File: src/rtl/shmcp_n_if.sv
// Host-facing channels of the compute core: instruction push, data-in and data-out.
// No latency of its own; bundles valid/ready pairs only.
// Backpressure is carried by instr_ready, din_ready and dout_ready.
interface shmcp_n_if #(
    parameter int DW = 4
);
    logic          load;
    logic [7:0]    instr;
    logic          instr_ready;
    logic [DW-1:0] din;
    logic          din_valid;
    logic          din_ready;
    logic [DW-1:0] dout;
    logic          dout_valid;
    logic          dout_ready;

    modport master (
        output load, instr, din, din_valid, dout_ready,
        input  instr_ready, din_ready, dout, dout_valid
    );

    modport slave (
        input  load, instr, din, din_valid, dout_ready,
        output instr_ready, din_ready, dout, dout_valid
    );
endinterface

File: src/rtl/shmcp_n.sv
// Generic synchronous FIFO with occupancy count.
// Latency: one cycle from push to the entry being visible at the head.
// Backpressure: push_rdy low at full; a pop in the same cycle does not free a slot for the push.
module shmcp_n_fifo #(
    parameter int W     = 8,
    parameter int DEPTH = 4
) (
    input  logic                     clk,
    input  logic                     rst,
    input  logic                     push_vld,
    input  logic [W-1:0]             push_dat,
    output logic                     push_rdy,
    output logic                     pop_vld,
    input  logic                     pop_rdy,
    output logic [W-1:0]             pop_dat,
    output logic [$clog2(DEPTH):0]   count
);
    localparam int          AW   = $clog2(DEPTH);
    localparam logic [AW:0] FULL = (AW+1)'(DEPTH);

    logic [W-1:0]  mem [DEPTH];
    logic [AW-1:0] wr_ptr;
    logic [AW-1:0] rd_ptr;
    logic          do_push;
    logic          do_pop;

    assign push_rdy = (count < FULL);
    assign pop_vld  = (count != '0);
    assign do_push  = push_vld && push_rdy;
    assign do_pop   = pop_rdy && pop_vld;
    assign pop_dat  = mem[rd_ptr];

    always_ff @(posedge clk) begin
        if (do_push) begin
            mem[wr_ptr] <= push_dat;
        end
    end

    // DEPTH is a power of two, so the pointers wrap by natural overflow.
    always_ff @(posedge clk or negedge rst) begin
        if (!rst) begin
            wr_ptr <= '0;
            rd_ptr <= '0;
            count  <= '0;
        end else begin
            if (do_push) begin
                wr_ptr <= wr_ptr + 1'b1;
            end
            if (do_pop) begin
                rd_ptr <= rd_ptr + 1'b1;
            end
            case ({do_push, do_pop})
                2'b10:   count <= count + 1'b1;
                2'b01:   count <= count - 1'b1;
                default: count <= count;
            endcase
        end
    end
endmodule

// Microcoded compute core: instruction FIFO feeding a FETCH/DECODE/EXEC sequencer over 4 registers.
// Latency: ALU ops write back 3 cycles after leaving IDLE/EXEC; LDI/OUT add handshake wait cycles.
// Backpressure: stalls in WAIT_IN until din_valid and in WAIT_OUT until dout_ready; instr_ready tracks FIFO space.
module shmcp_n #(
    parameter int DW     = 4,
    parameter int QDEPTH = 4
) (
    input  logic                      clk,
    input  logic                      rst,
    input  logic                      state,
    shmcp_n_if.slave                  io,
    output logic [$clog2(QDEPTH):0]   q_count,
    output logic                      busy,
    output logic                      zf,
    output logic                      cf,
    output logic                      err
);
    typedef enum logic [2:0] {
        IDLE,
        FETCH,
        DECODE,
        EXEC,
        WAIT_IN,
        WAIT_OUT,
        HALT
    } fsm_t;

    localparam logic [3:0] OP_LDI = 4'h1;
    localparam logic [3:0] OP_OUT = 4'h2;
    localparam logic [3:0] OP_HLT = 4'hE;
    localparam logic [3:0] OP_ILL = 4'hF;

    fsm_t          fsm;
    logic [7:0]    ir;
    logic [DW-1:0] regs [4];
    logic [DW-1:0] opa;
    logic [DW-1:0] opb;
    logic [DW-1:0] dout_q;
    logic          dout_valid_q;
    logic          din_ready_q;

    logic [3:0]    opcode;
    logic [1:0]    ra;
    logic [1:0]    rb;
    logic          fifo_nempty;
    logic [7:0]    fifo_head;

    logic [DW-1:0] alu_res;
    logic          alu_cf;
    logic          alu_wr;

    assign opcode = ir[7:4];
    assign ra     = ir[3:2];
    assign rb     = ir[1:0];

    assign io.dout       = dout_q;
    assign io.dout_valid = dout_valid_q;
    assign io.din_ready  = din_ready_q;

    shmcp_n_fifo #(
        .W     (8),
        .DEPTH (QDEPTH)
    ) u_iq (
        .clk      (clk),
        .rst      (rst),
        .push_vld (io.load),
        .push_dat (io.instr),
        .push_rdy (io.instr_ready),
        .pop_vld  (fifo_nempty),
        .pop_rdy  (fsm == FETCH),
        .pop_dat  (fifo_head),
        .count    (q_count)
    );

    // Operands come from the DECODE latches so ra==rb sees one consistent value.
    always_comb begin
        alu_res = opa;
        alu_cf  = cf;
        alu_wr  = 1'b0;
        case (opcode)
            4'h3: begin
                alu_res = opb;
                alu_wr  = 1'b1;
            end
            4'h4: begin
                {alu_cf, alu_res} = {1'b0, opa} + {1'b0, opb};
                alu_wr            = 1'b1;
            end
            4'h5: begin
                {alu_cf, alu_res} = {1'b0, opa} - {1'b0, opb};
                alu_wr            = 1'b1;
            end
            4'h6: begin
                alu_res = opa & opb;
                alu_wr  = 1'b1;
            end
            4'h7: begin
                alu_res = opa | opb;
                alu_wr  = 1'b1;
            end
            4'h8: begin
                alu_res = opa ^ opb;
                alu_wr  = 1'b1;
            end
            4'h9: begin
                alu_res = ~opa;
                alu_wr  = 1'b1;
            end
            4'hA: begin
                alu_cf  = opa[DW-1];
                alu_res = {opa[DW-2:0], 1'b0};
                alu_wr  = 1'b1;
            end
            4'hB: begin
                alu_cf  = opa[0];
                alu_res = {1'b0, opa[DW-1:1]};
                alu_wr  = 1'b1;
            end
            4'hC: begin
                alu_cf  = &opa;
                alu_res = opa + DW'(1);
                alu_wr  = 1'b1;
            end
            4'hD: begin
                alu_cf  = ~|opa;
                alu_res = opa - DW'(1);
                alu_wr  = 1'b1;
            end
            default: begin
                alu_wr = 1'b0;
            end
        endcase
    end

    always_ff @(posedge clk or negedge rst) begin
        if (!rst) begin
            fsm          <= IDLE;
            ir           <= '0;
            opa          <= '0;
            opb          <= '0;
            for (int i = 0; i < 4; i++) begin
                regs[i] <= '0;
            end
            zf           <= 1'b0;
            cf           <= 1'b0;
            err          <= 1'b0;
            dout_q       <= '0;
            dout_valid_q <= 1'b0;
            din_ready_q  <= 1'b0;
            busy         <= 1'b0;
        end else begin
            case (fsm)
                IDLE: begin
                    if (state && fifo_nempty) begin
                        fsm  <= FETCH;
                        busy <= 1'b1;
                    end
                end
                FETCH: begin
                    ir  <= fifo_head;
                    fsm <= DECODE;
                end
                DECODE: begin
                    opa <= regs[ra];
                    opb <= regs[rb];
                    if (opcode == OP_LDI) begin
                        fsm         <= WAIT_IN;
                        din_ready_q <= 1'b1;
                    end else if (opcode == OP_OUT) begin
                        fsm          <= WAIT_OUT;
                        dout_q       <= regs[ra];
                        dout_valid_q <= 1'b1;
                    end else begin
                        fsm <= EXEC;
                    end
                end
                WAIT_IN: begin
                    if (io.din_valid) begin
                        regs[ra]    <= io.din;
                        din_ready_q <= 1'b0;
                        fsm         <= EXEC;
                    end
                end
                WAIT_OUT: begin
                    if (io.dout_ready) begin
                        dout_valid_q <= 1'b0;
                        fsm          <= EXEC;
                    end
                end
                EXEC: begin
                    if (alu_wr) begin
                        regs[ra] <= alu_res;
                        cf       <= alu_cf;
                        zf       <= (alu_res == '0);
                    end
                    if (opcode == OP_ILL) begin
                        err <= 1'b1;
                    end
                    if (opcode == OP_HLT) begin
                        fsm <= HALT;
                    end else if (state && fifo_nempty) begin
                        fsm <= FETCH;
                    end else begin
                        fsm  <= IDLE;
                        busy <= 1'b0;
                    end
                end
                HALT: begin
                    if (!state) begin
                        fsm  <= IDLE;
                        busy <= 1'b0;
                    end
                end
                default: begin
                    fsm  <= IDLE;
                    busy <= 1'b0;
                end
            endcase
        end
    end
endmodule

File: src/flat_wrapper.sv
// flat-port wrapper written by rule: the top's interface ports become plain ports
module shmcp_n_flat 
#(
    parameter int DW     = 4,
    parameter int QDEPTH = 4
)
  (clk, rst, state, q_count, busy, zf, cf, err, io_load, io_instr, io_din, io_din_valid, io_dout_ready, io_instr_ready, io_din_ready, io_dout, io_dout_valid);
  shmcp_n_if #(.DW(DW)) io_i ();
  input  logic clk;
  input  logic rst;
  input  logic state;
  output logic [$clog2(QDEPTH):0] q_count;
  output logic busy;
  output logic zf;
  output logic cf;
  output logic err;
  input wire logic [$bits(io_i.load)-1:0] io_load;
  input wire logic [$bits(io_i.instr)-1:0] io_instr;
  input wire logic [$bits(io_i.din)-1:0] io_din;
  input wire logic [$bits(io_i.din_valid)-1:0] io_din_valid;
  input wire logic [$bits(io_i.dout_ready)-1:0] io_dout_ready;
  output wire logic [$bits(io_i.instr_ready)-1:0] io_instr_ready;
  output wire logic [$bits(io_i.din_ready)-1:0] io_din_ready;
  output wire logic [$bits(io_i.dout)-1:0] io_dout;
  output wire logic [$bits(io_i.dout_valid)-1:0] io_dout_valid;
  assign io_i.load = io_load;
  assign io_i.instr = io_instr;
  assign io_i.din = io_din;
  assign io_i.din_valid = io_din_valid;
  assign io_i.dout_ready = io_dout_ready;
  assign io_instr_ready = io_i.instr_ready;
  assign io_din_ready = io_i.din_ready;
  assign io_dout = io_i.dout;
  assign io_dout_valid = io_i.dout_valid;
  shmcp_n #(.DW(DW), .QDEPTH(QDEPTH)) u_core (.clk(clk), .rst(rst), .state(state), .io(io_i), .q_count(q_count), .busy(busy), .zf(zf), .cf(cf), .err(err));
endmodule
File: config.mk
export PLATFORM = ihp-sg13g2
export DESIGN_NAME = shmcp_n_flat
export DESIGN_NICKNAME = d
export VERILOG_FILES = /design/src/rtl/shmcp_n_if.sv /design/src/rtl/shmcp_n.sv /design/src/flat_wrapper.sv
export SDC_FILE = /design/constraint.sdc
export NUM_CORES = 1
export LEC_CHECK = 0
export BUFFER_PORTS_ARGS = -buffer_cell sg13g2_buf_2
export CAP_MARGIN = 25
export CELL_PAD_IN_SITES_DETAIL_PLACEMENT = 1
export CELL_PAD_IN_SITES_GLOBAL_PLACEMENT = 1
export CORE_MARGIN = 30
export CORE_UTILIZATION = 45
export DETAILED_ROUTE_END_ITERATION = 12
export PLACE_DENSITY_LB_ADDON = 0.05
export SYNTH_ARGS = -nofsm -noshare
export SYNTH_HDL_FRONTEND = slang
export SYNTH_SLANG_ARGS = --single-unit
File: constraint.sdc
create_clock -name clk -period 2.8 [get_ports clk]
set_input_delay 0.56 -clock clk [delete_from_list [all_inputs] [get_ports clk]]
set_output_delay 0.56 -clock clk [all_outputs]
set_load 0.02 [all_outputs]
File: ihp-sg13g2_excerpts/config.mk
# Excerpt of ihp-sg13g2/config.mk
# A value set with ?= is a default, which the design's own settings replace.
export DONT_USE_CELLS += \
sg13g2_lgcp_1 \
sg13g2_sighold \
sg13g2_slgcp_1 \
sg13g2_dfrbp_2
export CORE_MARGIN ?= 17.5
export PLACE_DENSITY ?= 0.65
export MIN_ROUTING_LAYER    ?= Metal2
export MAX_ROUTING_LAYER    ?= Metal5
File: ihp-sg13g2_excerpts/tech.lef
# Excerpt of ihp-sg13g2/lef/sg13g2_tech.lef
LAYER Metal2
  TYPE ROUTING ;
  DIRECTION VERTICAL ;
  PITCH 0.48 ;
  WIDTH 0.20 ;
END Metal2
LAYER Metal3
  TYPE ROUTING ;
  DIRECTION HORIZONTAL ;
  PITCH 0.42 ;
  WIDTH 0.20 ;
END Metal3
LAYER Metal4
  TYPE ROUTING ;
  DIRECTION VERTICAL ;
  PITCH 0.48 ;
  WIDTH 0.20 ;
END Metal4
LAYER Metal5
  TYPE ROUTING ;
  DIRECTION HORIZONTAL ;
  PITCH 0.42 ;
  WIDTH 0.20 ;
END Metal5
# Excerpt of ihp-sg13g2/lef/sg13g2_stdcell.lef
SITE CoreSite
  CLASS CORE ;
  SIZE 0.48 BY 3.78 ;
END CoreSite
File: ihp-sg13g2_excerpts/setRC.tcl
# Excerpt of ihp-sg13g2/setRC.tcl
# Resistance in kohm and capacitance in pF, per um of wire. Final timing uses extracted values instead.
set_layer_rc -layer Metal2 -resistance 2.53519E-03 -capacitance 1.69121E-04
set_layer_rc -layer Metal3 -resistance 1.54329E-03 -capacitance 1.82832E-04
set_layer_rc -layer Metal4 -resistance 6.31424E-04 -capacitance 1.66454E-04
set_layer_rc -layer Metal5 -resistance 6.84051E-04 -capacitance 8.57431E-05
set_wire_rc -signal -resistance 2.07259E-03 -capacitance 1.73072E-04
set_wire_rc -clock -resistance 2.48603E-03 -capacitance 1.44812E-04
File: ihp-sg13g2_excerpts/cells.lib
/* Excerpt of the cell library that the flow read, with its values unchanged. Cells: for some kinds
   of gate, the type with the most instances after synthesis of the first run. Some cells of the
   worst setup path after layout of the first run are included. Delay tables are given for some arcs
   of that path, cut to the rows and columns near its slews and loads. Where several tables fit an
   arc's edges, the slowest sets its delay; tables that set no delay on this path are left out.
   Everything else is left out. */
/* ihp-sg13g2/lib/sg13g2_stdcell_typ_1p20V_25C.lib */
library (sg13g2_stdcell_typ_1p20V_25C) {
  delay_model : table_lookup;
  capacitive_load_unit (1,pf);
  leakage_power_unit : "1pW";
  time_unit : "1ns";
  voltage_unit : "1V";
  nom_temperature : 25;
  nom_voltage : 1.2;
  operating_conditions (sg13g2_stdcell_typ_1p20V_25C) {
    process : 1;
    temperature : 25;
    voltage : 1.2;
  }
  lu_table_template (TIMING_DELAY_7x7ds1) {
    variable_1 : input_net_transition;
    variable_2 : total_output_net_capacitance;
  }
  cell (sg13g2_a221oi_1) {
    area : 14.5152;
    pin (Y) {
      direction : "output";
      function : "!((A1*A2)+(B1*B2)+C1)";
      timing () {
        related_pin : "B1";
        timing_sense : negative_unate;
        timing_type : combinational;
        when : "(A1 * !A2 * B2 * !C1)";
        cell_rise (TIMING_DELAY_7x7ds1) {
          index_1 ("0.0966, 0.174, 0.3294");
          index_2 ("0.0234, 0.039");
          values ( \
            "0.32595, 0.464102", \
            "0.351917, 0.490416", \
            "0.40228, 0.54362" \
          );
        }
      }
    }
    pin (A1) {
      direction : "input";
      capacitance : 0.00296655;
      rise_capacitance : 0.00294125;
      fall_capacitance : 0.00299185;
    }
    pin (A2) {
      direction : "input";
      capacitance : 0.00300247;
      rise_capacitance : 0.00305076;
      fall_capacitance : 0.00295419;
    }
    pin (B1) {
      direction : "input";
      capacitance : 0.00292453;
      rise_capacitance : 0.00291621;
      fall_capacitance : 0.00293285;
    }
    pin (B2) {
      direction : "input";
      capacitance : 0.00302059;
      rise_capacitance : 0.00308525;
      fall_capacitance : 0.00295594;
    }
    pin (C1) {
      direction : "input";
      capacitance : 0.0028559;
      rise_capacitance : 0.00293337;
      fall_capacitance : 0.00277843;
    }
  }
  cell (sg13g2_buf_1) {
    area : 7.2576;
    pin (X) {
      direction : "output";
      function : "A";
      timing () {
        related_pin : "A";
        timing_sense : positive_unate;
        timing_type : combinational;
        cell_rise (TIMING_DELAY_7x7ds1) {
          index_1 ("0.0186, 0.0966");
          index_2 ("0.001, 0.0234, 0.039");
          values ( \
            "0.0497009, 0.115315, 0.158891", \
            "0.0829743, 0.149228, 0.192875" \
          );
        }
      }
    }
    pin (A) {
      direction : "input";
      capacitance : 0.00226339;
      rise_capacitance : 0.00229273;
      fall_capacitance : 0.00223405;
    }
  }
  cell (sg13g2_dfrbpq_1) {
    area : 48.9888;
    cell_leakage_power : 510.516;
    pin (Q) {
      direction : "output";
      function : "IQ";
      timing () {
        related_pin : "CLK";
        timing_sense : non_unate;
        timing_type : rising_edge;
        cell_rise (TIMING_DELAY_7x7ds1) {
          index_1 ("0.0186, 0.0966, 0.174");
          index_2 ("0.001, 0.0234, 0.039");
          values ( \
            "0.156312, 0.221556, 0.264872", \
            "0.193883, 0.259702, 0.303134", \
            "0.219552, 0.28525, 0.328671" \
          );
        }
      }
    }
    pin (CLK) {
      direction : "input";
      capacitance : 0.00276968;
      rise_capacitance : 0.00296935;
      fall_capacitance : 0.00253673;
    }
    pin (D) {
      direction : "input";
      capacitance : 0.00141962;
      rise_capacitance : 0.00140953;
      fall_capacitance : 0.00142972;
    }
    pin (RESET_B) {
      direction : "input";
      capacitance : 0.00508666;
      rise_capacitance : 0.00509659;
      fall_capacitance : 0.00507838;
    }
    ff (IQ,IQN) {
      clear : "RESET_B'";
      clocked_on : "CLK";
      next_state : "D";
    }
  }
  cell (sg13g2_mux2_1) {
    area : 18.144;
    cell_leakage_power : 246.339;
    pin (X) {
      direction : "output";
      function : "(!S*A0)+(S*A1)";
    }
    pin (A0) {
      direction : "input";
      capacitance : 0.00278055;
      rise_capacitance : 0.00282301;
      fall_capacitance : 0.00273808;
    }
    pin (A1) {
      direction : "input";
      capacitance : 0.00288461;
      rise_capacitance : 0.0029269;
      fall_capacitance : 0.00284232;
    }
    pin (S) {
      direction : "input";
      capacitance : 0.00505031;
      rise_capacitance : 0.00509659;
      fall_capacitance : 0.00500403;
    }
  }
  cell (sg13g2_nand2_1) {
    area : 7.2576;
    cell_leakage_power : 81.2456;
    pin (Y) {
      direction : "output";
      function : "!(A*B)";
      timing () {
        related_pin : "A";
        timing_sense : negative_unate;
        timing_type : combinational;
        cell_fall (TIMING_DELAY_7x7ds1) {
          index_1 ("0.0966, 0.174, 0.3294");
          index_2 ("0.001, 0.0234");
          values ( \
            "0.0529312, 0.165599", \
            "0.0657727, 0.201198", \
            "0.083334, 0.257155" \
          );
        }
      }
    }
    pin (A) {
      direction : "input";
      capacitance : 0.00288593;
      rise_capacitance : 0.00292764;
      fall_capacitance : 0.00284422;
    }
    pin (B) {
      direction : "input";
      capacitance : 0.00297812;
      rise_capacitance : 0.00309603;
      fall_capacitance : 0.0028602;
    }
  }
  cell (sg13g2_nor2_1) {
    area : 7.2576;
    cell_leakage_power : 82.9235;
    pin (Y) {
      direction : "output";
      function : "!(A+B)";
    }
    pin (A) {
      direction : "input";
      capacitance : 0.00304068;
      rise_capacitance : 0.00301218;
      fall_capacitance : 0.00306918;
    }
    pin (B) {
      direction : "input";
      capacitance : 0.00291906;
      rise_capacitance : 0.00299277;
      fall_capacitance : 0.00284534;
    }
  }
  cell (sg13g2_nor2_2) {
    area : 10.8864;
    pin (Y) {
      direction : "output";
      function : "!(A+B)";
      timing () {
        related_pin : "B";
        timing_sense : negative_unate;
        timing_type : combinational;
        cell_rise (TIMING_DELAY_7x7ds1) {
          index_1 ("0.174, 0.3294");
          index_2 ("0.001, 0.0234, 0.039");
          values ( \
            "0.062146, 0.161613, 0.212425", \
            "0.0767924, 0.204997, 0.266687" \
          );
        }
      }
    }
    pin (A) {
      direction : "input";
      capacitance : 0.00580332;
      rise_capacitance : 0.0057576;
      fall_capacitance : 0.00584904;
    }
    pin (B) {
      direction : "input";
      capacitance : 0.00560432;
      rise_capacitance : 0.00575112;
      fall_capacitance : 0.00545751;
    }
  }
  cell (sg13g2_o21ai_1) {
    area : 9.072;
    cell_leakage_power : 126.64;
    pin (Y) {
      direction : "output";
      function : "!((A1+A2)*B1)";
      timing () {
        related_pin : "A2";
        timing_sense : negative_unate;
        timing_type : combinational;
        cell_rise (TIMING_DELAY_7x7ds1) {
          index_1 ("0.0186, 0.0966, 0.174");
          index_2 ("0.001, 0.0234");
          values ( \
            "0.0584838, 0.216364", \
            "0.0878974, 0.251992", \
            "0.108542, 0.286795" \
          );
        }
      }
    }
    pin (A1) {
      direction : "input";
      capacitance : 0.00337155;
      rise_capacitance : 0.00346418;
      fall_capacitance : 0.00327892;
    }
    pin (A2) {
      direction : "input";
      capacitance : 0.0033406;
      rise_capacitance : 0.00352754;
      fall_capacitance : 0.00315366;
    }
    pin (B1) {
      direction : "input";
      capacitance : 0.00320963;
      rise_capacitance : 0.00329962;
      fall_capacitance : 0.00311964;
    }
  }
}
=== Cells and area after synthesis of the first run, for the excerpt's cell types ===
{| class="wikitable"
|+ Instances and area
! library cell !! number !! area of all instances (um2)
|-
| dfrbpq_1 || 84 || 4115.1
|-
| mux2_1 || 62 || 1124.9
|-
| o21ai_1 || 53 || 480.8
|-
| nand2_1 || 33 || 239.5
|-
| nor2_1 || 26 || 188.7
|-
| buf_1 || 20 || 145.2
|-
| a221oi_1 || 6 || 87.1
|-
| nor2_2 || 4 || 43.5
|-
| other types (29) || 203 || 2588.8
|-
| all cells || 491 || 9013.6
|}

=== Cell delays on the worst setup path of the routed design of the first run ===
Extracted parasitics: loads include the wires, and delays are computed at the effective capacitance, not at the whole load.

* Path type: flip-flop to flip-flop
* Launch clock arrival: 0.2897 ns

{| class="wikitable"
|+ Arc by arc
! library cell !! timing arc !! edge in and out !! input wire delay (ns) !! input transition (ns) !! fanout !! load (pF) !! arc delay (ns)
|-
| dfrbpq_1 || CLK->Q || rise->rise || 0.0000 || 0.0278 || 5 || 0.0215 || 0.2205
|-
| buf_1 || A->X || rise->rise || 0.0003 || 0.0945 || 8 || 0.0374 || 0.1872
|-
| nand2_2 || A->Y || rise->fall || 0.0003 || 0.1577 || 5 || 0.0246 || 0.1299
|-
| a221oi_1 || B1->Y || fall->rise || 0.0003 || 0.1048 || 4 || 0.0287 || 0.3751
|-
| o21ai_1 || A1->Y || rise->fall || 0.0009 || 0.4092 || 6 || 0.0354 || 0.3341
|-
| nor2_2 || B->Y || fall->rise || 0.0005 || 0.2613 || 4 || 0.0232 || 0.1850
|-
| nand2_1 || A->Y || rise->fall || 0.0002 || 0.1512 || 1 || 0.0045 || 0.0818
|-
| o21ai_1 || A2->Y || fall->rise || 0.0000 || 0.0591 || 1 || 0.0059 || 0.1091
|}

* Arrival time: 1.9150 ns
* Data required time: 2.9563 ns
* Slack: 1.0413 ns

==> impl_metrics.toml, run 1 <==
[clocking]
cts_buffers = 17
insertion_delay_ns = 0.30
cts_num_sinks = 84
ctsRootBufferMaster = "buf_8"
hold_buffers = 0
clock_path_buffers = 2
path_clk_slew_ns = 0.03
postCtsResizedCells = 0
cts_tree = "done"
postCtsSetupBuffers = 0
htree_levels = 4

[timing]
drv_fanout = 1
finClkSkew_ns = 0.008043
drv_slew = 0
rsz0062_at_grt = "no"
worst_pin_slew_ns = 0.8170
fin_crit_sh = 0.6281
worst_slew_margin_rel = 0.6742
max_freq_mhz = 568.6
report.final.setup_viol = 0
setup_tns_ns = 0
hold_viol = 0
timing.final.crit_period_ns = 1.759
holdWs_ns = 0.2843

[drt]
first_iter_violations = 154
via_per_inst = 6.421
antenna_left = 0
wirelength_microns = 17610
drc = 0
vias = 3724
avgRoutedWirePerCell_microns = 30.36
drtPass1Iterations = 4

[run_status]
violations = "fanout limit"
outcome = "finished with violations"

[floorplanning]
fp.coreArea_sq_um = 19740
start_util = 0.4567
die_x_microns = 201.5
io_pins = 32
die-height_microns = 201.5
taps = 0
rows = 37
fp.dieArea_sq_um = 40610

[final_layout]
filler_cell_count = 1278
stdcell_area_sq_um = 10130
fin_nets = 588
postLayoutCoreUtil = 0.5134
layout-area-overhead-vs-synth_pct = 12.42
diodes = 0
drive_gt1_frac = 0.09828

[grt]
antenna_found_initial = 0
grt_max_degree = 17
track_usage = 0.06007
grt_pass1_vias = 4155
overflow = 0
grt_pass1_wl_microns = 27500

[min_path]
holdCritPathClass = "reg2reg"

[yosys]
synth_flop_cell = "dfrbpq_1"
syn_avg_cell_area_sq_um = 18.36
synthCells = 491
ys_warn_count = 1
synth-compound-area-share = 0.1113
synthMuxAreaShare = 0.1947
synthTopCellsByArea = "dfrbpq_1 46%, mux2_1 12%, mux4_1 6.8%, o21ai_1 5.3%, nand2_1 2.7%"
netlist.area_leader.share = 0.4565
synth-xor-area-share = 0.01932
synthSimpleGateAreaFrac = 0.1490
synth_comb_area_leader = "multiplexers"
syn_area_sq_um = 9014
yosysUniqueCellTypes = 37
ys_seq_area_frac = 0.4565
yosysTopAreaCell = "dfrbpq_1"
synth_seq_cells = 84

[critical_path]
worstSetupPathType = "reg2reg"
end_kind = "register"
crit_path_start = "u_core.ir[5]$_DFFE_PN0P_"
reg2reg_to = "u_core.regs[14]$_DFFE_PN0P_"
cp-endpoint = "u_core.regs[14]$_DFFE_PN0P_"
path_max_fanout = 8
required_ns = 2.96
rr_startpoint = "u_core.ir[5]$_DFFE_PN0P_"
worstRegToRegCells = 7
cp-start-kind = "register"
regToRegSetupSlack_ns = 1.04
cp.arrival_ns = 1.92

[placed_design]
port_buffers = 31
hpwl_microns = 13690
place_congestion = 0.4963
placement.cell_area_sq_um = 9319

[pwr]
ir_worst_vdd_mv = 8.004
leakage_uw = 0.6122
total_power_uw = 5332
p_per_area_nw_per_um2 = 526.2

[job]
maxCapViolations = 0
[synthesized netlist by cell type, types with 7 or more instances]
cell      count
dfrbpq_1     84
mux2_1       62
o21ai_1      53
nand2_1      33
nor2_1       26
inv_1        23
a21oi_1      22
buf_1        20
mux4_1       16
nor2b_1      14
nand3_1      12
a21o_1       10
a22oi_1      10
and2_1       10
nand2b_1     10
buf_2         9
nor3_1        9
xnor2_1       9
buf_4         7
[kinds of logic after synthesis]
kind of cell,count (synthesis)
compound gates,101
other cells,1
mux,79
flops,84
buf+inv,65
simple gates,149
xor+xnor,12
[final cells by class]
class | count | area, sq um | share of cell area
Clock inverter | 12 | 65.32 | 0.006446
Clock buffer | 17 | 749.3 | 0.07395
Inverter | 23 | 125.2 | 0.01235
Multi-Input combinational cell | 341 | 4275 | 0.4218
Tie cell | 32 | 232.2 | 0.02292
Sequential cell | 84 | 4115 | 0.4061
Timing Repair Buffer | 71 | 571.5 | 0.05640
[cell usage in the layout, fill, tap and decap left out, types with 12 or more instances in the layout]
cell      count
nor2_1       26
a21oi_1      22
buf_2        31
o21ai_1      53
tiehi        32
mux4_1       16
buf_16       16
dfrbpq_1     84
nand3_1      12
mux2_1       62
nand2_1      33
buf_1        40
nor2b_1      14
inv_1        35
[through the flow]
step | std cells | setup WS (ns)
4_1_cts | 580 | 1.073
6_report | 580 | 1.041
5_1_grt | 580 | 0.8923
3_3_place_gp | 551 | 0.9086
2_1_floorplan | 522 | 1.445
3_5_place_dp | 551 | 0.9289
[worst max-delay path, cell delays in order, from the launching register on]
cell,delay (ns)
dfrbpq_1,0.22
buf_1,0.19
nand2_2,0.13
a221oi_1,0.38
o21ai_1,0.33
nor2_2,0.19
nand2_1,0.08
o21ai_1,0.11
[sequential cells by signal, indices dropped and copies added, names as in the netlist]
register,count
u_core.busy,1
u_core.fsm,3
u_core.err,1
u_core.io.dout_valid,1
u_core.io.din_ready,1
u_core.opa,4
u_core.ir,8
u_core.io.dout,4
u_core.opb,4
u_core.u_iq.count,3
u_core.u_iq.rd_ptr,2
u_core.regs,16
u_core.u_iq.mem,32
u_core.u_iq.wr_ptr,2
u_core.cf,1
u_core.zf,1
[metal layers]
metal   vias to the layer above  global-route usage  wire, microns
Metal1                     1953                   -              -
Metal2                     1725              0.1499           9563
Metal3                       46             0.09430           7681
Metal4                        0            0.002443            364
Metal5                        -                   0              0
[worst min-delay path by stage]
stage | end | slack (ns) | cells after the start | start
floorplan | u_core.u_iq.wr_ptr[0]$_DFFE_PN0P_ | 0.28 | 1 | u_core.u_iq.wr_ptr[0]$_DFFE_PN0P_
global placement | u_core.u_iq.rd_ptr[1]$_DFFE_PN0P_ | 0.27 | 1 | u_core.u_iq.rd_ptr[1]$_DFFE_PN0P_
detailed placement | u_core.err$_DFFE_PN0P_ | 0.28 | 1 | u_core.err$_DFFE_PN0P_
CTS | u_core.err$_DFFE_PN0P_ | 0.29 | 1 | u_core.err$_DFFE_PN0P_
global route | u_core.err$_DFFE_PN0P_ | 0.29 | 1 | u_core.err$_DFFE_PN0P_
finish | u_core.err$_DFFE_PN0P_ | 0.28 | 1 | u_core.err$_DFFE_PN0P_
[power by group]
group	internal, uW	total, uW	switching, uW
combinational	807	1610	802
clock	867	1270	402
sequential	2220	2450	233
Power figures use the tool's default switching activity.
==> run 2, diff against run 1 <==
- ABC_AREA: not set -> 1
- clock period: 2.8 -> 1.7 ns (I/O delays scaled with it)
==> run 2 against run 1 <==
Against the previous run: the flow still finishes with violations (fanout limit); combinational power is 83% higher; clock power about the same; synthesized area fell by 4.0%; clock-buffer cell count is the same; via count up 16%; critical path depth rose by 5; largest power group unchanged; global-route usage up 0.29 points; sequential share of layout area up 1.8 points; largest cell class is now sequential cells; critical endpoint is now u_core.regs[15]$_DFFE_PN0P_; final cell count is 28% higher; routed wire length is 2.5% higher.
==> impl_metrics.toml, run 2 <==
[timing]
drv_fanout = 1
max_freq_mhz = 643.1
timing.final.crit_period_ns = 1.555
report.final.setup_viol = 0
fin_crit_sh = 0.9146
finClkSkew_ns = 0.005157
hold_viol = 0
setup_tns_ns = 0
rsz0062_at_grt = "no"
holdWs_ns = 0.1400
worst_slew_margin_rel = 0.8868
worst_pin_slew_ns = 0.2839
drv_slew = 0

[clocking]
cts_buffers = 17
path_clk_slew_ns = 0.04
htree_levels = 4
ctsRootBufferMaster = "buf_4"
insertion_delay_ns = 0.34
cts_tree = "done"
clock_path_buffers = 2
cts_num_sinks = 84

[pwr]
p_per_area_nw_per_um2 = 878.2
total_power_uw = 8519
leakage_uw = 0.5347
ir_worst_vdd_mv = 9.012

[grt]
track_usage = 0.06293
grt_pass1_wl_microns = 28820
antenna_found_initial = 0
grt_max_degree = 17
grt_pass1_vias = 4625
overflow = 0

[critical_path]
worstSetupPathType = "reg2reg"
cp.arrival_ns = 1.77
worstRegToRegCells = 12
required_ns = 1.92
regToRegSetupSlack_ns = 0.15
rr_startpoint = "u_core.ir[5]$_DFFE_PN0P_"
cp-start-kind = "register"
path_max_fanout = 5
reg2reg_to = "u_core.regs[15]$_DFFE_PN0P_"
end_kind = "register"

[placed_design]
placement.cell_area_sq_um = 9184
port_buffers = 31
hpwl_microns = 14470
place_congestion = 0.4847
dpl.cell_count = 709

[yosys]
synthCells = 632
syn_area_sq_um = 8653
synth_seq_cells = 84
yosysUniqueCellTypes = 28
netlist.area_leader.share = 0.4756
synth_flop_cell = "dfrbpq_1"
yosysTopAreaCell = "dfrbpq_1"
synth.top_cells.by_count = "130 x nand2_1, 102 x o21ai_1, 84 x dfrbpq_1, 76 x inv_1, 68 x nor2_1"
ys_seq_area_frac = 0.4756
synthTopCellsByArea = "dfrbpq_1 48%, nand2_1 11%, o21ai_1 11%, nor2_1 5.7%, inv_1 4.8%"
yosysMostFrequentCell = "nand2_1"
ys_warn_count = 1
syn_avg_cell_area_sq_um = 13.69

[floorplanning]
die-height_microns = 198.7
rows = 36
fp.coreArea_sq_um = 18810
die_x_microns = 198.7
taps = 0
start_util = 0.4600
io_pins = 32
fp.dieArea_sq_um = 39470

[drt]
vias = 4335
wl_metal2_microns = 9581
first_iter_violations = 232
via_per_inst = 5.827
dr_wl_metal4_microns = 322
metal3_length_microns = 8145
wirelength_microns = 18060
avgRoutedWirePerCell_microns = 24.27
drtPass1Iterations = 4
antenna_left = 0
drc = 0

[final_layout]
diodes = 0
drive_gt1_frac = 0.09946
stdcell_area_sq_um = 9700
reg_top3 = "u_core.u_iq.mem x32, u_core.regs x16, u_core.ir x8"
top_register = "u_core.u_iq.mem"
layout_commonest_cell = "nand2_1"
most-common-layout-cells = "130 x nand2_1, 102 x o21ai_1, 88 x inv_1"
finalNonFillerCells = 744
largest_reg_flops = 32
layout-area-overhead-vs-synth_pct = 12.10
fin_nets = 752

[min_path]
whs_endpoint = "u_core.io.dout_valid$_DFFE_PN0P_"
min_path_cells = 2
holdCritPathClass = "in2reg"
hold_path_startpoint = "io_dout_ready"

[job]
maxCapViolations = 0

[run_status]
outcome = "finished with violations"
violations = "fanout limit"
-- run 2: changes by cell type after synthesis, sizes merged, moves of 19 or more --
cell,change
o21ai,+49
inv,+57
a21oi,+19
buf,-21
nor2,+44
mux2,-62
nand2,+104
nand3,+21
-- run 2: worst max path at each step --
stage,cells after the start,start,slack (ns),to
finish,12,u_core.ir[5]$_DFFE_PN0P_,0.15,u_core.regs[15]$_DFFE_PN0P_
global route,13,u_core.ir[5]$_DFFE_PN0P_,0.005,u_core.regs[15]$_DFFE_PN0P_
CTS,11,u_core.ir[4]$_DFFE_PN0P_,0.11,u_core.regs[10]$_DFFE_PN0P_
detailed placement,11,u_core.ir[4]$_DFFE_PN0P_,0.13,u_core.regs[10]$_DFFE_PN0P_
global placement,11,u_core.ir[4]$_DFFE_PN0P_,0.17,u_core.regs[6]$_DFFE_PN0P_
floorplan,13,u_core.ir[5]$_DFFE_PN0P_,0.50,u_core.regs[11]$_DFFE_PN0P_
-- run 2: cells by family (layout without fill, tap and decap cells) --
| kind of cell | count (synthesis) | after routing | synth area share |
|---|---|---|---|
| flip-flops | 84 | 84 | 0.4756 |
| AO/OA/AOI/OAI | 160 | 160 | 0.1740 |
| XOR/XNOR | 7 | 7 | 0.01174 |
| multiplexers | 1 | 1 | 0.002097 |
| buffers and inverters | 101 | 182 | 0.08052 |
| AND/OR/NAND/NOR | 278 | 278 | 0.2552 |
| other | 1 | 32 | 0.0008388 |
-- run 2: power by group --
part           internal, uW  switching, uW
Combinational          1020           1930
Sequential             3900            387
Clock                   731            546
-- run 2: layout make-up --
class                      count  area [sq um]
clock buffer                  17         391.9
clock inverter                12         65.32
tie                           32         232.2
timing repair buffer          73         607.8
sequential                    84          4115
fill                        1385          9112
inverter                      80         453.6
multi-input combinational    446          3834
-- run 2: worst max-delay path: stages, from the launching register on --
cell and delay, ns:
dfrbpq_1 0.20, buf_1 0.17, inv_8 0.04, nand2_2 0.09, nor2_2 0.14, xnor2_1 0.17
nand3_1 0.15, nand3_1 0.07, nand3_1 0.10, nand3_1 0.06, buf_4 0.11, nand3_1 0.08
nand2_1 0.05
-- run 2: what timing repair did --
| action | CTS | global route |
|---|---|---|
| gates resized for setup | 0 | 0 |
| setup buffers | 0 | 6 |
| setup endpoints to repair | 0 | 7 |
| endpoints found under the hold margin | 0 | 0 |
| hold buffers | 0 | 0 |
-- run 2: metal layers --
| metal | up-vias | track usage | share of wire |
|---|---|---|---|
| Metal1 | 2308 | - | - |
| Metal2 | 1957 | 0.1523 | 0.53 |
| Metal3 | 66 | 0.1031 | 0.45 |
| Metal4 | 4 | 0.001682 | 0.018 |
| Metal5 | - | 0 | 0.00039 |
-- run 2: stage by stage --
| step | worst slack, ns | util |
|---|---|---|
| after floorplan | 0.4959 | - |
| after global placement | 0.1703 | 0.4882 |
| after detailed placement | 0.1261 | 0.4882 |
| after CTS | 0.1109 | 0.5125 |
| after global routing | 0.004820 | 0.5156 |
| final | 0.1451 | 0.5156 |
==> run 3, diff against run 2 <==
- CELL_PAD_IN_SITES_DETAIL_PLACEMENT: 1 -> not set
- CELL_PAD_IN_SITES_GLOBAL_PLACEMENT: 1 -> not set
==> run 3 against run 2 <==
Against the previous run: the flow still finishes with violations (fanout limit); combinational power down 4%; non-clock buffer count is 6 lower; global-route usage is 0.47 points lower; final area shrank 0.58%; maximum frequency rose by 4.1%; hold slack got worse by 0.0022 ns; via count is 1.1% lower; register-to-register slack gained 0.06 ns; routed wire length fell by 9.8%; critical path type unchanged; largest cell class unchanged.
==> impl_metrics.toml, run 3 (synthesis results as in run 2) <==
[timing]
drv_fanout = 1
holdWs_ns = 0.1378
fin_crit_sh = 0.8783
hold_viol = 0
timing.final.crit_period_ns = 1.493
timing.final.ws_setup_ns = 0.2069
report.final.setup_viol = 0
rsz0062_at_grt = "no"
drv_slew = 0
worst_slew_margin_rel = 0.8870
setup_tns_ns = 0
finClkSkew_ns = 0.004903
worst_pin_slew_ns = 0.2832
max_freq_mhz = 669.8

[final_layout]
diodes = 0
fin_nets = 746
filler_cell_count = 1163
reg_top3 = "u_core.u_iq.mem x32, u_core.regs x16, u_core.ir x8"
most-common-layout-cells = "130 x nand2_1, 102 x o21ai_1, 88 x inv_1"
multiInputGateArea_sq_um = 3834
layout-area-overhead-vs-synth_pct = 11.45
finalNonFillerCells = 738
layout_commonest_cell = "nand2_1"
drive_gt1_frac = 0.09485
top_register = "u_core.u_iq.mem"
seqCellArea_sq_um = 4115
postLayoutCoreUtil = 0.5126
largest_reg_flops = 32

[clocking]
clock_path_buffers = 2
hold_buffers = 0
insertion_delay_ns = 0.34
postCtsResizedCells = 0
cts_tree = "done"
path_clk_slew_ns = 0.03
htree_levels = 4
cts_buffers = 17
cts_num_sinks = 84
ctsRootBufferMaster = "buf_4"
postCtsSetupBuffers = 0

[drt]
metal3_length_microns = 7515
antenna_left = 0
drc = 0
first_iter_violations = 193
via_per_inst = 5.810
drtPass1Iterations = 4
vias = 4288
dr_wl_metal4_microns = 502
wl_metal2_microns = 8276
wirelength_microns = 16290
avgRoutedWirePerCell_microns = 22.08

[grt]
use_metal3 = 0.09647
antenna_found_initial = 0
track_usage = 0.05821
grtUsagemetal4 = 0.0001121
use_metal2 = 0.1408
grt_pass1_vias = 4368
overflow = 0
grt.busiest_layer = "Metal2"
grt_pass1_wl_microns = 26590
grt_max_degree = 17

[floorplanning]
taps = 0
rows = 36
die_x_microns = 198.7
io_pins = 32
fp.coreArea_sq_um = 18810
start_util = 0.4600
die-height_microns = 198.7
fp.dieArea_sq_um = 39470

[critical_path]
cp_top_family = "simple AND/OR/NAND/NOR gates"
critPathMaxStageDelay_ns = 0.20
crit_buf_inv = 1
cp_cell_sequence = "buf_1 > nor2_1 > nand2_1 > nor2_1 > nor3_1 > nand3_1 > nor3_1 > nand2_1 > o21ai_1 > a21oi_1"
worstSetupPathType = "reg2reg"
path_max_fanout = 6
slowest_stage = "buf_1"
cp.arrival_ns = 1.70
regToRegSetupSlack_ns = 0.21
cp-start-kind = "register"
end_kind = "register"
required_ns = 1.91

[pwr]
clock_power_share = 0.150
switchingPower_uw = 2748
leakage_uw = 0.6045
ir_worst_vdd_mv = 10.66
comb_power_share = 0.339
p_int_uw = 5626
p_seq_frac = 0.511
p_per_area_nw_per_um2 = 868.4
switching_share = 0.3282

[run_status]
violations = "fanout limit"
outcome = "finished with violations"

[placed_design]
place_congestion = 0.4808
post-place-ws_ns = 0.1902
hpwl_microns = 13040
dpl.cell_count = 709
port_buffers = 31

[job]
maxCapViolations = 0

[min_path]
holdCritPathClass = "in2reg"
-- run 3: changes by cell type in the layout (fill, tap and decap cells not counted) --
cell,delta
buf_2,-3
buf_1,-2
buf_4,-1
-- run 3: final cells by class --
class | count | area share
clock inverters | 12 | 0.006773
multi-input cells | 446 | 0.3976
repair buffers | 67 | 0.05720
inverters | 80 | 0.04704
tie cells | 32 | 0.02408
clock buffers | 17 | 0.04064
flip-flops and latches | 84 | 0.4267
-- run 3: worst reg2reg max path: stages, from the launching register on --
cell,delay [ns]
dfrbpq_1,0.19
buf_1,0.20
nor2_1,0.15
nand2_1,0.09
nor2_1,0.05
nor3_1,0.11
nand3_1,0.13
nor3_1,0.16
nand2_1,0.08
o21ai_1,0.11
a21oi_1,0.10
-- run 3: final timing paths --
check | end | depth (start not counted) | from
setup reg to reg | u_core.regs[1]$_DFFE_PN0P_ | 10 | u_core.ir[5]$_DFFE_PN0P_
hold reg to reg | u_core.err$_DFFE_PN0P_ | 1 | u_core.err$_DFFE_PN0P_
hold / removal | u_core.io.dout_valid$_DFFE_PN0P_ | 2 | io_dout_ready
min in group asynchronous | u_core.regs[2]$_DFFE_PN0P_ | 1 | rst
max in group asynchronous | u_core.fsm[1]$_DFFE_PN0P_ | 3 | rst
setup / recovery | u_core.regs[1]$_DFFE_PN0P_ | 10 | u_core.ir[5]$_DFFE_PN0P_
-- run 3: power by group through the flow --
stage,clock network (uW),registers [uW],logic [uW]
detailed placement,0,4310,2860
finish,1260,4280,2840
global placement,0,4300,2840
CTS,1290,4280,2870
floorplan,0,4260,2110
global route,1370,4350,3280
-- run 3: per-layer routing --
metal	share of wire	vias to the layer above
Metal4	0.031	0
Metal5	0	-
Metal2	0.51	1903
Metal1	-	2291
Metal3	0.46	94
-- run 3: stage by stage --
step | total power (uW) | area (sq um)
2_1_floorplan | 6372 | 8878
3_3_place_gp | 7135 | 9186
3_5_place_dp | 7169 | 9186
4_1_cts | 8449 | 9644
5_1_grt | 8996 | 9644
6_report | 8375 | 9644
